File: src/rtl/led_pattern_sequencer_pkg.sv
// Shared types for the LED pattern sequencer: modes, parser states, command opcodes
// and the pattern advance rule used by both automatic and single steps.
package led_seq_pkg;

    typedef enum logic [1:0] {
        MODE_STOP   = 2'd0,
        MODE_ROTATE = 2'd1,
        MODE_COUNT  = 2'd2,
        MODE_FILL   = 2'd3
    } mode_t;

    typedef enum logic {
        PARSE_IDLE     = 1'b0,
        PARSE_WAIT_PAT = 1'b1
    } parse_state_t;

    localparam logic [1:0] OP_SET_MODE   = 2'b00;
    localparam logic [1:0] OP_SET_PERIOD = 2'b01;
    localparam logic [1:0] OP_LOAD       = 2'b10;
    localparam logic [1:0] OP_SINGLE     = 2'b11;

    // STOP falls through to the FILL rule so a single-step while stopped still moves the bank.
    function automatic logic [7:0] next_pattern(input mode_t mode, input logic [7:0] leds);
        logic [7:0] result;
        case (mode)
            MODE_ROTATE: result = (leds == 8'h00) ? 8'h01 : {leds[6:0], leds[7]};
            MODE_COUNT:  result = leds + 8'h01;
            MODE_FILL:   result = (leds == 8'hFF) ? 8'h00 : {1'b1, leds[7:1]};
            default:     result = (leds == 8'hFF) ? 8'h00 : {1'b1, leds[7:1]};
        endcase
        return result;
    endfunction

endpackage

File: src/rtl/led_pattern_sequencer_tick_prescaler.sv
// Free-running prescaler: counts 0..TICK_DIV-1 and emits a registered one-cycle TICK on each wrap.
module tick_prescaler #(
    parameter int TICK_DIV = 10_000_000
) (
    input  logic CLK,
    input  logic RESET,
    output logic TICK
);

    localparam int CNT_W = (TICK_DIV > 1) ? $clog2(TICK_DIV) : 1;
    localparam logic [CNT_W-1:0] LAST_COUNT = CNT_W'(TICK_DIV - 1);

    logic [CNT_W-1:0] cnt_r;
    logic             tick_r;

    // Prescale counter with the wrap pulse registered alongside it.
    always_ff @(posedge CLK or posedge RESET) begin
        if (RESET) begin
            cnt_r  <= '0;
            tick_r <= 1'b0;
        end else if (cnt_r == LAST_COUNT) begin
            cnt_r  <= '0;
            tick_r <= 1'b1;
        end else begin
            cnt_r  <= cnt_r + CNT_W'(1);
            tick_r <= 1'b0;
        end
    end

    assign TICK = tick_r;

endmodule

File: src/rtl/led_pattern_sequencer.sv
// LED bank sequencer: byte-command parser, step counter and pattern register.
// The tick prescaler is the only sub-block; everything else is sequenced here.
module led_pattern_sequencer
    import led_seq_pkg::*;
#(
    parameter int         TICK_DIV   = 10_000_000,
    parameter logic [1:0] RESET_MODE = 2'd3,
    parameter int         LED_W      = 8
) (
    input  logic             CLK,
    input  logic             RESET,
    input  logic             CMD_VALID,
    input  logic [7:0]       CMD_DATA,
    output logic             CMD_READY,
    output logic [LED_W-1:0] LEDS,
    output logic             TICK,
    output logic             STEP,
    output logic [1:0]       MODE
);

    logic             tick_s;
    logic             accept_s;
    logic             step_due_s;
    logic             set_mode_s;
    logic             set_period_s;
    logic             load_op_s;
    logic             single_s;
    logic             load_data_s;

    logic [5:0]       period_r;
    logic [5:0]       step_cnt_r;
    logic [LED_W-1:0] leds_r;
    mode_t            mode_r;
    parse_state_t     state_r;
    logic             ready_r;
    logic             step_r;

    tick_prescaler #(.TICK_DIV(TICK_DIV)) u_prescaler (
        .CLK   (CLK),
        .RESET (RESET),
        .TICK  (tick_s)
    );

    assign accept_s   = CMD_VALID && ready_r;
    assign step_due_s = tick_s && (step_cnt_r == (period_r - 6'd1));

    // Decode the accepted byte: opcode in IDLE, raw pattern data in WAIT_PAT.
    always_comb begin
        set_mode_s   = 1'b0;
        set_period_s = 1'b0;
        load_op_s    = 1'b0;
        single_s     = 1'b0;
        load_data_s  = 1'b0;
        if (accept_s && (state_r == PARSE_IDLE)) begin
            case (CMD_DATA[7:6])
                OP_SET_MODE:   set_mode_s   = 1'b1;
                OP_SET_PERIOD: set_period_s = 1'b1;
                OP_LOAD:       load_op_s    = 1'b1;
                OP_SINGLE:     single_s     = 1'b1;
                default:       set_mode_s   = 1'b0;
            endcase
        end else if (accept_s) begin
            load_data_s = 1'b1;
        end else begin
            load_data_s = 1'b0;
        end
    end

    // Step period and tick counter; mode/period changes restart the count.
    always_ff @(posedge CLK or posedge RESET) begin
        if (RESET) begin
            period_r   <= 6'd1;
            step_cnt_r <= 6'd0;
        end else begin
            if (set_period_s) begin
                period_r <= (CMD_DATA[5:0] == 6'd0) ? 6'd1 : CMD_DATA[5:0];
            end else begin
                period_r <= period_r;
            end
            if (set_mode_s || set_period_s || step_due_s) begin
                step_cnt_r <= 6'd0;
            end else if (tick_s) begin
                step_cnt_r <= step_cnt_r + 6'd1;
            end else begin
                step_cnt_r <= step_cnt_r;
            end
        end
    end

    // Parser FSM with the LED, mode, ready and step-pulse registers it drives.
    // A LEDS-writing command beats a coincident automatic step; the step uses the old mode.
    always_ff @(posedge CLK or posedge RESET) begin
        if (RESET) begin
            state_r <= PARSE_IDLE;
            leds_r  <= '0;
            mode_r  <= mode_t'(RESET_MODE);
            ready_r <= 1'b0;
            step_r  <= 1'b0;
        end else begin
            ready_r <= 1'b1;
            if (load_data_s) begin
                leds_r <= CMD_DATA;
                step_r <= 1'b0;
            end else if (single_s || (step_due_s && (mode_r != MODE_STOP))) begin
                leds_r <= next_pattern(mode_r, leds_r);
                step_r <= 1'b1;
            end else begin
                leds_r <= leds_r;
                step_r <= 1'b0;
            end
            if (set_mode_s) begin
                mode_r <= mode_t'(CMD_DATA[1:0]);
            end else begin
                mode_r <= mode_r;
            end
            case (state_r)
                PARSE_IDLE:     state_r <= load_op_s ? PARSE_WAIT_PAT : PARSE_IDLE;
                PARSE_WAIT_PAT: state_r <= load_data_s ? PARSE_IDLE : PARSE_WAIT_PAT;
                default:        state_r <= PARSE_IDLE;
            endcase
        end
    end

    assign CMD_READY = ready_r;
    assign LEDS      = leds_r;
    assign TICK      = tick_s;
    assign STEP      = step_r;
    assign MODE      = mode_r;

endmodule

File: config.mk
export PLATFORM = asap7
export DESIGN_NAME = led_pattern_sequencer
export DESIGN_NICKNAME = d
export VERILOG_FILES = /design/src/rtl/led_pattern_sequencer_pkg.sv /design/src/rtl/led_pattern_sequencer_tick_prescaler.sv /design/src/rtl/led_pattern_sequencer.sv
export SDC_FILE = /design/constraint.sdc
export NUM_CORES = 1
export LEC_CHECK = 0
export BUFFER_PORTS_ARGS = -buffer_cell BUFx2_ASAP7_75t_R
export CAP_MARGIN = 10
export CORE_MARGIN = 1.2
export CORE_UTILIZATION = 58
export CORNER = TC
export CTS_CLUSTER_SIZE = 12
export DETAILED_ROUTE_END_ITERATION = 8
export PLACE_DENSITY = 0.79
export REMOVE_ABC_BUFFERS = 1
export SETUP_SLACK_MARGIN = 50.0
export SYNTH_ARGS = -nofsm -noshare
export SYNTH_HDL_FRONTEND = slang
export SYNTH_HIERARCHICAL = 1
export SYNTH_MINIMUM_KEEP_SIZE = 0
export SYNTH_SLANG_ARGS = --single-unit
File: constraint.sdc
# times in ps, capacitances in fF
create_clock -name CLK -period 362 [get_ports CLK]
set_input_delay 36.2 -clock CLK [delete_from_list [all_inputs] [get_ports CLK]]
set_output_delay 36.2 -clock CLK [all_outputs]
set_load 1 [all_outputs]
==> run metrics, run 1 <==
outcome=finished, final reports clean; Worst Path Max Fanout=5; Crit path largest cell delay=79 ps; cell with the most instances after synthesis=DFFASRHQNx1; gr usage total=0.07842; IO Port Bufs=23; router iterations before antenna repair=4; core footprint=68.23 um2; DIE WIDTH=10.91 um; TritonCTS clock tree=built; Crit. Startpoint=period_r[2]; RSZ-0062 raised after global routing=yes; Worst-Margin Slew=204.2 ps; Worst path slowest cell=DFFASRHQNx1; Slew HR=0.3618; endpoints failing setup=0; vias in the first global route=2710; PD cells=10110 mW/mm2; worst r2r src=period_r[2]; Place WS=52.72 ps; Final WS setup=52.07 ps; Area Overhead vs Synth=17.40%; Setup Crit Path Kind=reg -> reg; grt total ovfl=0; Clock Path Buffers=2; max-cap viol count=0; Unique masters post-synth=35; Avg Vias per Cell=6.855; Iter 0 DRT Violations=64; max-slew violation count=0; Worst Setup EP=LEDS[1]; Die Y=10.91 um; synthesized area per cell=0.1549 um2; ANT nets after route=0; yosys warns=33; flops & latches, synth=50; cts bufs inserted=5; Yosys top cell area share=0.4515; DR vias=2893; reg2reg setup slack=52 ps; crit path cell chain=XOR2x2 -> XNOR2x2 -> OR3x1 -> AOI211x1 -> NOR3x1 -> AO222x2; Die ar.=119.0 um2; Worst EP arrival=367 ps; first-pass GRT wire length=1254 um; CP Capture Type=flop; Post-Route WL=767 um; predominant post-synthesis flop cell=DFFASRHQNx1; WP depth=6; WL/cell=1.818 um; worst r2r path cells=6; Initial Util=0.6152; peak supply drop=0.002705 V; Synth area leaders=DFFASRHQNx1 (45%), XOR2x2 (6.5%), OR3x1 (3.8%); Reg clk slew, reported paths=45 ps; Tmin final=309.9 ps; CTS Root Cell=BUFx2; Crit path buffers/inverters=0; layout cell share with drive strength beyond 1=0.3315; hold crit path type=in -> async; Async S/R FF share, synth=1.000; most frequent cells after synthesis=DFFASRHQNx1 (50), INVx1 (27), OR3x1 (18); largest net degree at the start of global routing=26; fin crit share=0.8562; Fmax=3.227 GHz; Power Total=498.2 uW; leakage power=34.17 nW; io pins=24; Yosys top cell by area=DFFASRHQNx1; H-tree depth=2; HPWL after DPL=584.7 um; Reg-to-Reg End=LEDS[1]; skew final=7.286 ps; DRC viols=0; Worst-Skew Late Latency=58 ps; Post-Syn Instances=271; # diodes=0; sum of negative setup slack=0 ps; GPL Wtd Cong=0.6521; critical path launch point type=flop; row cnt=30; Worst Path Required=419 ps; Sink Count=50; family with the most delay on the worst path=compound AO/OA/AOI/OAI gates; synthesized area=41.98 um2; final hold viol count=0; Final #Nets=372; post-synthesis sequential area ratio=0.4515
-- what timing repair did --
item | 4_1_cts | 5_1_grt
gates resized for setup | 0 | 1
setup endpoints to repair | 4 | 7
pin swaps | 0 | 3
hold buffers | 6 | 0
endpoints found under the hold margin | 8 | 0
setup buffers | 1 | 8
-- final cells by class --
class	count	area (um2)
Multi-Input combinational cell	184	21.13
Sequential cell	50	18.95
Tap cell	60	1.750
Fill cell	351	18.95
Tie cell	51	2.231
Timing Repair Buffer	41	3.164
Inverter	28	1.239
Clock buffer	8	0.8165
-- stage by stage --
step,hold slack (ps),cell area (um2),utilization,cells
3_3_place_gp,57.50,47.22,0.6921,399
3_5_place_dp,58.19,47.22,0.6921,399
2_1_floorplan,46.87,43.54,-,313
5_1_grt,1.285,49.28,0.7222,422
6_report,3.813,49.28,0.7222,422
4_1_cts,3.112,48.57,0.7118,414
-- report_power, final --
group,switching [mW],internal [mW],leakage (nW)
Sequential,0.0321,0.153,8.01
Clock,0.0499,0.0376,0.955
Combinational,0.103,0.122,25.2
Total,0.185,0.313,34.2
-- layout by cell type, fill, tap and decap left out, types with 10 or more instances in the layout --
master | synthesis | layout
AND2x2 | 11 | 11
OA21x2 | 12 | 12
TIEHIx1 | 2 | 51
NOR2x1 | 11 | 11
OR3x1 | 18 | 18
BUFx2 | 4 | 35
OAI21x1 | 10 | 10
NAND2x1 | 11 | 11
BUFx3 | 2 | 12
OR4x1 | 13 | 13
INVx1 | 27 | 27
XOR2x2 | 17 | 17
DFFASRHQNx1 | 50 | 50
-- flip-flops by register name (all words and copies together), names as in the netlist, 2 cells and up --
register and flops:
u_prescaler/cnt_r 24, period_r 6, LEDS 8, step_cnt_r 6, MODE 2
-- cells by family after synthesis --
| kind of cell | count (synthesis) | share of synthesized area |
|---|---|---|
| buf+inv | 35 | 0.04342 |
| flops | 50 | 0.4515 |
| other cells | 2 | 0.002084 |
| compound gates | 61 | 0.1817 |
| simple gates | 97 | 0.2220 |
| xor+xnor | 26 | 0.09934 |
-- tightest hold or removal path, delay by kind of cell --
kind	cells	cell delay (ps)
buffers and inverters	3	64
-- worst min-delay path by stage --
stage,cells past startpoint,to
after floorplan,1,period_r[1]
after global placement,0,u_prescaler/cnt_r[0]
after detailed placement,0,u_prescaler/cnt_r[0]
after CTS,3,step_cnt_r[1]
after global routing,3,step_cnt_r[1]
final,3,LEDS[5]
-- layer usage --
metal,global-route usage,vias up,routed length (um)
M2,0.1626,1576,261
M4,0.01795,30,72
M7,0,-,0
M1,-,1106,-
M6,0,0,0
M5,0.01823,0,18
M3,0.1777,181,414
Power figures use the tool's default switching activity.
==> run 2, diff against run 1 <==
==> constraint.sdc (replaced) <==
# times in ps, capacitances in fF
create_clock -name CLK -period 362 [get_ports CLK]
set_input_delay 0 -clock CLK [delete_from_list [all_inputs] [get_ports CLK]]
set_output_delay 0 -clock CLK [all_outputs]
set_load 1 [all_outputs]
==> run 2 against run 1 <==
Effect of this change:
- critical path type unchanged
- largest power group unchanged
- count of clock-buffer cells in the layout fell by 1
- cell count up 6.4%
- design area is 4.1% higher
- global-route usage is 0.60 points higher
- combinational power grew 8%
- clock power up 0.5%
- clock skew increased by 0.074 ps
- power is 4.6% higher
==> run metrics, run 2 (same netlist as run 1, synthesis figures left out) <==
outcome=finished, final reports clean; # diodes=0 (unchanged); sum of negative setup slack=0 ps (unchanged); most frequent cells in the layout=BUFx2 (59), TIEHIx1 (51), DFFASRHQNx1 (50); routed wl M4=88 um (+22%); Sw Pwr=195.3 uW (+5.4%); largest net degree at the start of global routing=26 (unchanged); wl on M2=275 um (+5.4%); most common cell after layout, fill and taps aside=BUFx2; Initial Util=0.6152 (unchanged); critical path launch point type=flop; Finished Core Util=0.7517 (+0.02949); HPWL after DPL=581.8 um (-0.50%); Area Overhead vs Synth=22.19%; peak supply drop=0.002644 V (-2.3%); Pint=325.5 uW (+4.1%); CP Capture Type=flop; cts bufs inserted=5 (unchanged); Worst Path Required=426 ps (+7 ps); Reg-to-Reg End=LEDS[4]; sequential power share=0.362 (-0.009); worst r2r path cells=6 (unchanged); DRC viols=0 (unchanged); Avg Vias per Cell=7.040 (+2.7%); io pins=24 (unchanged); Worst Path Max Fanout=6 (+1); Worst Setup EP=LEDS[4]; leakage power=36.14 nW (+5.8%); clock power share=0.169 (-0.007); reg2reg setup slack=52 ps (about the same); Sink Count=50 (unchanged); router iterations before antenna repair=4 (unchanged); Sw Ratio=0.3750 (+0.002883); Die Y=10.91 um (unchanged); Worst-Skew Late Latency=59 ps (about the same); Post-Route WL=832 um (+8.5%); final hold viol count=0 (unchanged); row cnt=30 (unchanged); hold crit path type=in -> reg; vias in the first global route=2824 (+4.2%); Fmax=3.229 GHz (about the same); final std cells w/o fill=449 (+6.4%); placed cells=397 (-0.50%); grt total ovfl=0 (unchanged); DIE WIDTH=10.91 um (unchanged); H-tree depth=2 (unchanged); CTS Root Cell=BUFx2; max-cap viol count=0 (unchanged); Reg clk slew, reported paths=49 ps (+4 ps); skew final=7.359 ps (+0.07356 ps); Worst EP arrival=373 ps (+6 ps); Post-DP Area=47.05 um2 (-0.37%); GPL Wtd Cong=0.6597 (+1.2%); endpoints failing setup=0 (unchanged); gr usage total=0.08443 (+0.006016); layout cell share with drive strength beyond 1=0.3805 (+0.04897); fin crit share=0.8555 (about the same); Crit. Startpoint=LEDS[2]; PD cells=10160 mW/mm2 (+0.47%); Final #Nets=399 (+7.3%); ANT nets after route=0 (unchanged); Clock Path Buffers=2 (unchanged); Die ar.=119.0 um2 (unchanged); Slew HR=0.2915 (-0.07022); TritonCTS clock tree=built; Worst-Margin Slew=226.7 ps (+22.47 ps); worst r2r src=LEDS[2]; routed wl M3=442 um (+6.8%); Largest register FFs=24 (unchanged); Top reg by flops=u_prescaler/cnt_r; RSZ-0062 raised after global routing=yes; Finished Cell Area=51.29 um2 (+4.1%); Setup Crit Path Kind=reg -> reg; first-pass GRT wire length=1345 um (+7.3%); Tmin final=309.7 ps (-0.2507 ps); core footprint=68.23 um2 (unchanged); combinational share of power=0.469 (+0.016); max-slew violation count=0 (unchanged); IO Port Bufs=23 (unchanged); Iter 0 DRT Violations=82 (+28%); DR vias=3161 (+9.3%); WL/cell=1.853 um (+2.0%)
-- run 2: worst min path at each step --
| stage | depth (start not counted) | endpoint | start | slack [ps] |
|---|---|---|---|---|
| finish | 4 | LEDS[1] | CMD_DATA[1] | 2 |
| global route | 4 | LEDS[1] | CMD_DATA[1] | 2 |
| CTS | 4 | LEDS[3] | CMD_DATA[3] | 0.01 |
| detailed placement | 2 | period_r[2] | CMD_DATA[2] | 31 |
| global placement | 2 | period_r[2] | CMD_DATA[2] | 31 |
| floorplan | 1 | period_r[1] | CMD_DATA[1] | 11 |
-- run 2: routing by layer --
| metal | global-route usage | part of all wire |
|---|---|---|
| M5 | 0.02030 | 0.029 |
| M2 | 0.1831 | 0.33 |
| M4 | 0.01828 | 0.11 |
| M7 | 0 | 0 |
| M3 | 0.1848 | 0.53 |
| M6 | 0 | 0 |
-- run 2: what timing repair did --
action	CTS	global route
hold endpoints to repair	64	1
hold buffers	30	1
pin swaps	0	10
setup buffers	1	12
gates resized for setup	0	2
setup endpoints to repair	5	10
-- run 2: stage by stage --
step,total power [mW],setup slack [ps],hold WS (ps)
6_report,0.5209,52.32,2.158
5_1_grt,0.5354,46.98,1.713
4_1_cts,0.4991,50.78,0.01476
3_5_place_dp,0.3993,52.25,30.59
3_3_place_gp,0.3988,53.87,31.24
2_1_floorplan,0.3536,64.24,10.67
-- run 2: cell type report --
cell class	instances	area [um2]
multi-input combinational	184	21.14
clock inverter	1	0.1021
fill	357	16.94
inverter	28	1.239
tap	60	1.750
tie	51	2.231
sequential	50	18.95
timing repair buffer	68	5.161
clock buffer	7	0.7144
-- run 2: power by group through the flow --
stage / combinational (mW) / sequential, mW / clock [mW]
finish: 0.244 / 0.189 / 0.0879
global route: 0.253 / 0.190 / 0.0920
CTS: 0.219 / 0.192 / 0.0882
detailed placement: 0.202 / 0.198 / 0
global placement: 0.202 / 0.197 / 0
floorplan: 0.162 / 0.192 / 0
-- run 2: worst max-delay path: stages (launching register included) --
cell	delay, ps
DFFASRHQNx1	82
OR5x1	63
OR3x1	43
OA21x2	36
AO21x1	23
OA211x2	35
AO221x1	31
==> run 3, diff against run 2 <==
--- a/config.mk
+++ b/config.mk
@@ -5,6 +5,8 @@
 export SDC_FILE = /design/constraint.sdc
 export NUM_CORES = 1
 export LEC_CHECK = 0
+export ABC_AREA = 1
+export ABC_CLOCK_PERIOD_IN_PS = 362
 export BUFFER_PORTS_ARGS = -buffer_cell BUFx2_ASAP7_75t_R
 export CAP_MARGIN = 10
 export CORE_MARGIN = 1.2
@@ -12,7 +14,7 @@
 export CORNER = TC
 export CTS_CLUSTER_SIZE = 12
 export DETAILED_ROUTE_END_ITERATION = 8
-export PLACE_DENSITY = 0.79
+export PLACE_DENSITY = 0.78
 export REMOVE_ABC_BUFFERS = 1
 export SETUP_SLACK_MARGIN = 50.0
 export SYNTH_ARGS = -nofsm -noshare
==> run 3 against run 2 <==
Effect of this change:
- largest power group unchanged
- sequential share of layout area shrank 8.1 points
- first-iteration DRC count decreased by 22%
- largest cell class unchanged
- critical path type unchanged
- combinational power rose by 14%
- non-clock buffer count is the same
- fmax grew 1.6%
- clock power increased by 1%
- via count up 20%
==> run metrics, run 3 <==
Die Y=12.29 um (+13%); leakage power=46.31 nW (+28%); CP Capture Type=flop; FF/Latch Area=18.95 um2 (unchanged); Yosys top cell area share=0.3342 (-0.1174); RSZ-0062 raised after global routing=no; Finished Core Util=0.6871 (-0.06459); grt M2 use=0.1828 (-0.0003287); most used routing layer=M3; Clock Path Buffers=2 (unchanged); fin crit share=0.8422 (-0.01329); most frequent cells after synthesis=NOR2x1 (80), NAND2x1 (62), INVx1 (51); max-slew violation count=0 (unchanged); PD cells=8284 mW/mm2 (-18%); Fmax=3.280 GHz (+1.6%); H-tree depth=2 (unchanged); cell with the most instances after synthesis=NOR2x1; # diodes=0 (unchanged); cell mode on critical path=NAND2x1; Unique masters post-synth=35 (unchanged); cts bufs inserted=5 (unchanged); DIE WIDTH=12.29 um (+13%); max-cap viol count=0 (unchanged); area of the multi-input gates=33.61 um2 (+59%); GPL Wtd Cong=0.5535 (-16%); CTS Root Cell=BUFx2; Worst-Skew Late Latency=57 ps (-2 ps); HPWL after DPL=772.6 um (+33%); hold crit path type=in -> reg; Filler cells=506 (+42%); final hold viol count=0 (unchanged); Initial Util=0.5937 (-0.02147); layout cell share with drive strength beyond 1=0.2670 (-0.1134); Post-Syn Instances=433 (+60%); skew final=5.506 ps (-1.853 ps); flops & latches, synth=50 (unchanged); io pins=24 (unchanged); sum of negative setup slack=0 ps (unchanged); Post-Route WL=1028 um (+24%); Final WS setup=57.13 ps (+4.811 ps); Worst path slowest cell=DFFASRHQNx1; endpoints failing setup=0 (unchanged); Largest register FFs=24 (unchanged); Final #Nets=553 (+39%); Reg clk slew, reported paths=46 ps (-3 ps); grt total ovfl=0 (unchanged); Place WS=29.43 ps (-22.81 ps); DR vias=3808 (+20%); ANT nets after route=0 (unchanged); core footprint=95.53 um2 (+40%); outcome=finished, final reports clean; Top reg by flops=u_prescaler/cnt_r; post-CTS resize count=0 (unchanged); row cnt=36 (+20%); Iter 0 DRT Violations=64 (-22%); Tmin final=304.9 ps (-4.811 ps); Crit path largest cell delay=74 ps (-8 ps); TritonCTS clock tree=built; gr usage total=0.08670 (+0.002263); synthesized area=56.72 um2 (+35%); Area Overhead vs Synth=15.73%; IO Port Bufs=23 (unchanged); vias in the first global route=3730 (+32%); peak supply drop=0.003494 V (+32%); Async S/R FF share, synth=1.000 (unchanged); Die ar.=151.0 um2 (+27%); DRC viols=0 (unchanged); Yosys top cell by area=DFFASRHQNx1; Worst Path Required=404 ps (-21 ps); post-synthesis sequential area ratio=0.3342 (-0.1174); critical path launch point type=flop; yosys warns=33 (unchanged); router iterations before antenna repair=3 (-1); crit path cell chain=INVx3 -> NAND2x2 -> OR3x2 -> NAND2x1 -> NAND2x1 -> OR2x2 -> XOR2x2 -> AND2x2; Worst-Margin Slew=225.8 ps (-0.9270 ps); Sink Count=50 (unchanged); synthesized area per cell=0.1310 um2 (-15%); M4 usage=0.01563 (-0.002660); predominant post-synthesis flop cell=DFFASRHQNx1; WL/cell=1.672 um (-9.8%); Synth area leaders=DFFASRHQNx1 (33%), NOR2x1 (12%), NAND2x1 (9.6%); Avg Vias per Cell=6.192 (-12%); Slew HR=0.2944 (+0.002897); most frequent cells in the layout=NOR2x1 (80), NAND2x1 (62), BUFx2 (61); largest net degree at the start of global routing=26 (unchanged); Setup Crit Path Kind=reg -> reg; Worst EP arrival=347 ps (-26 ps); most common cell after layout, fill and taps aside=NOR2x1; grt M3 use=0.2034 (+0.01855); Worst Path Max Fanout=5 (-1); first-pass GRT wire length=1731 um (+29%)
-- run 3: what timing repair did --
| item | in CTS | in global routing |
|---|---|---|
| endpoints found under the setup margin | 13 | 9 |
| setup buffers | 4 | 6 |
| pin swaps | 1 | 3 |
| gates cloned | 0 | 0 |
| hold buffers | 32 | 0 |
| endpoints found under the hold margin | 65 | 0 |
-- run 3: area by class of cell --
class                      instances  area share
timing repair buffer              68     0.08196
multi-input combinational        310      0.5120
tie                               51     0.03398
sequential                        50      0.2888
tap                               72     0.03199
clock buffer                       8     0.01244
inverter                          56     0.03887
-- run 3: through the flow --
stage	instances	cell area, um2	hold WS, ps	total power, mW
after global routing	615	65.64	2.715	0.5635
after detailed placement	565	61.38	27.31	0.4336
after CTS	609	65.11	4.448	0.5361
final	615	65.64	5.808	0.5437
after floorplan	467	57.34	7.898	0.3869
after global placement	565	61.38	26.80	0.4294
-- run 3: path summary, 6_finish.rpt --
| path | cells after the start | from | slack, ps | endpoint |
|---|---|---|---|---|
| setup / recovery | 8 | CMD_READY | 57 | step_cnt_r[5] |
| hold / removal | 5 | CMD_DATA[0] | 6 | MODE[0] |
| setup reg to reg | 8 | CMD_READY | 57 | step_cnt_r[5] |
| hold reg to reg | 0 | u_prescaler/cnt_r[0] | 57 | u_prescaler/cnt_r[0] |
| max in group asynchronous | 3 | RESET | 262 | MODE[1] |
| min in group asynchronous | 3 | RESET | 6 | u_prescaler/cnt_r[15] |
-- run 3: kinds of logic after synthesis --
logic type | after synthesis | synth area share
compound gates | 73 | 0.1445
flops | 50 | 0.3342
other cells | 2 | 0.001542
simple gates | 217 | 0.3905
xor+xnor | 20 | 0.05758
buf+inv | 71 | 0.07172
-- run 3: per-layer routing --
metal  routed length [um]  up-vias
M1                      -     1510
M2                    363     2115
M3                    577      171
M4                     75       12
M5                     12        0
M6                      0        0
M7                      0        -
-- run 3: worst max-delay path, delay by kind of cell, from the launching register on --
kind	cells	cell delay (ps)
AND/OR/NAND/NOR	6	164
flip-flops	1	74
XOR/XNOR	1	33
buffers and inverters	1	16
-- run 3: power breakdown --
| part | internal (mW) | switching (mW) |
|---|---|---|
| registers | 0.145 | 0.0324 |
| clock network | 0.0376 | 0.0513 |
| logic | 0.119 | 0.159 |
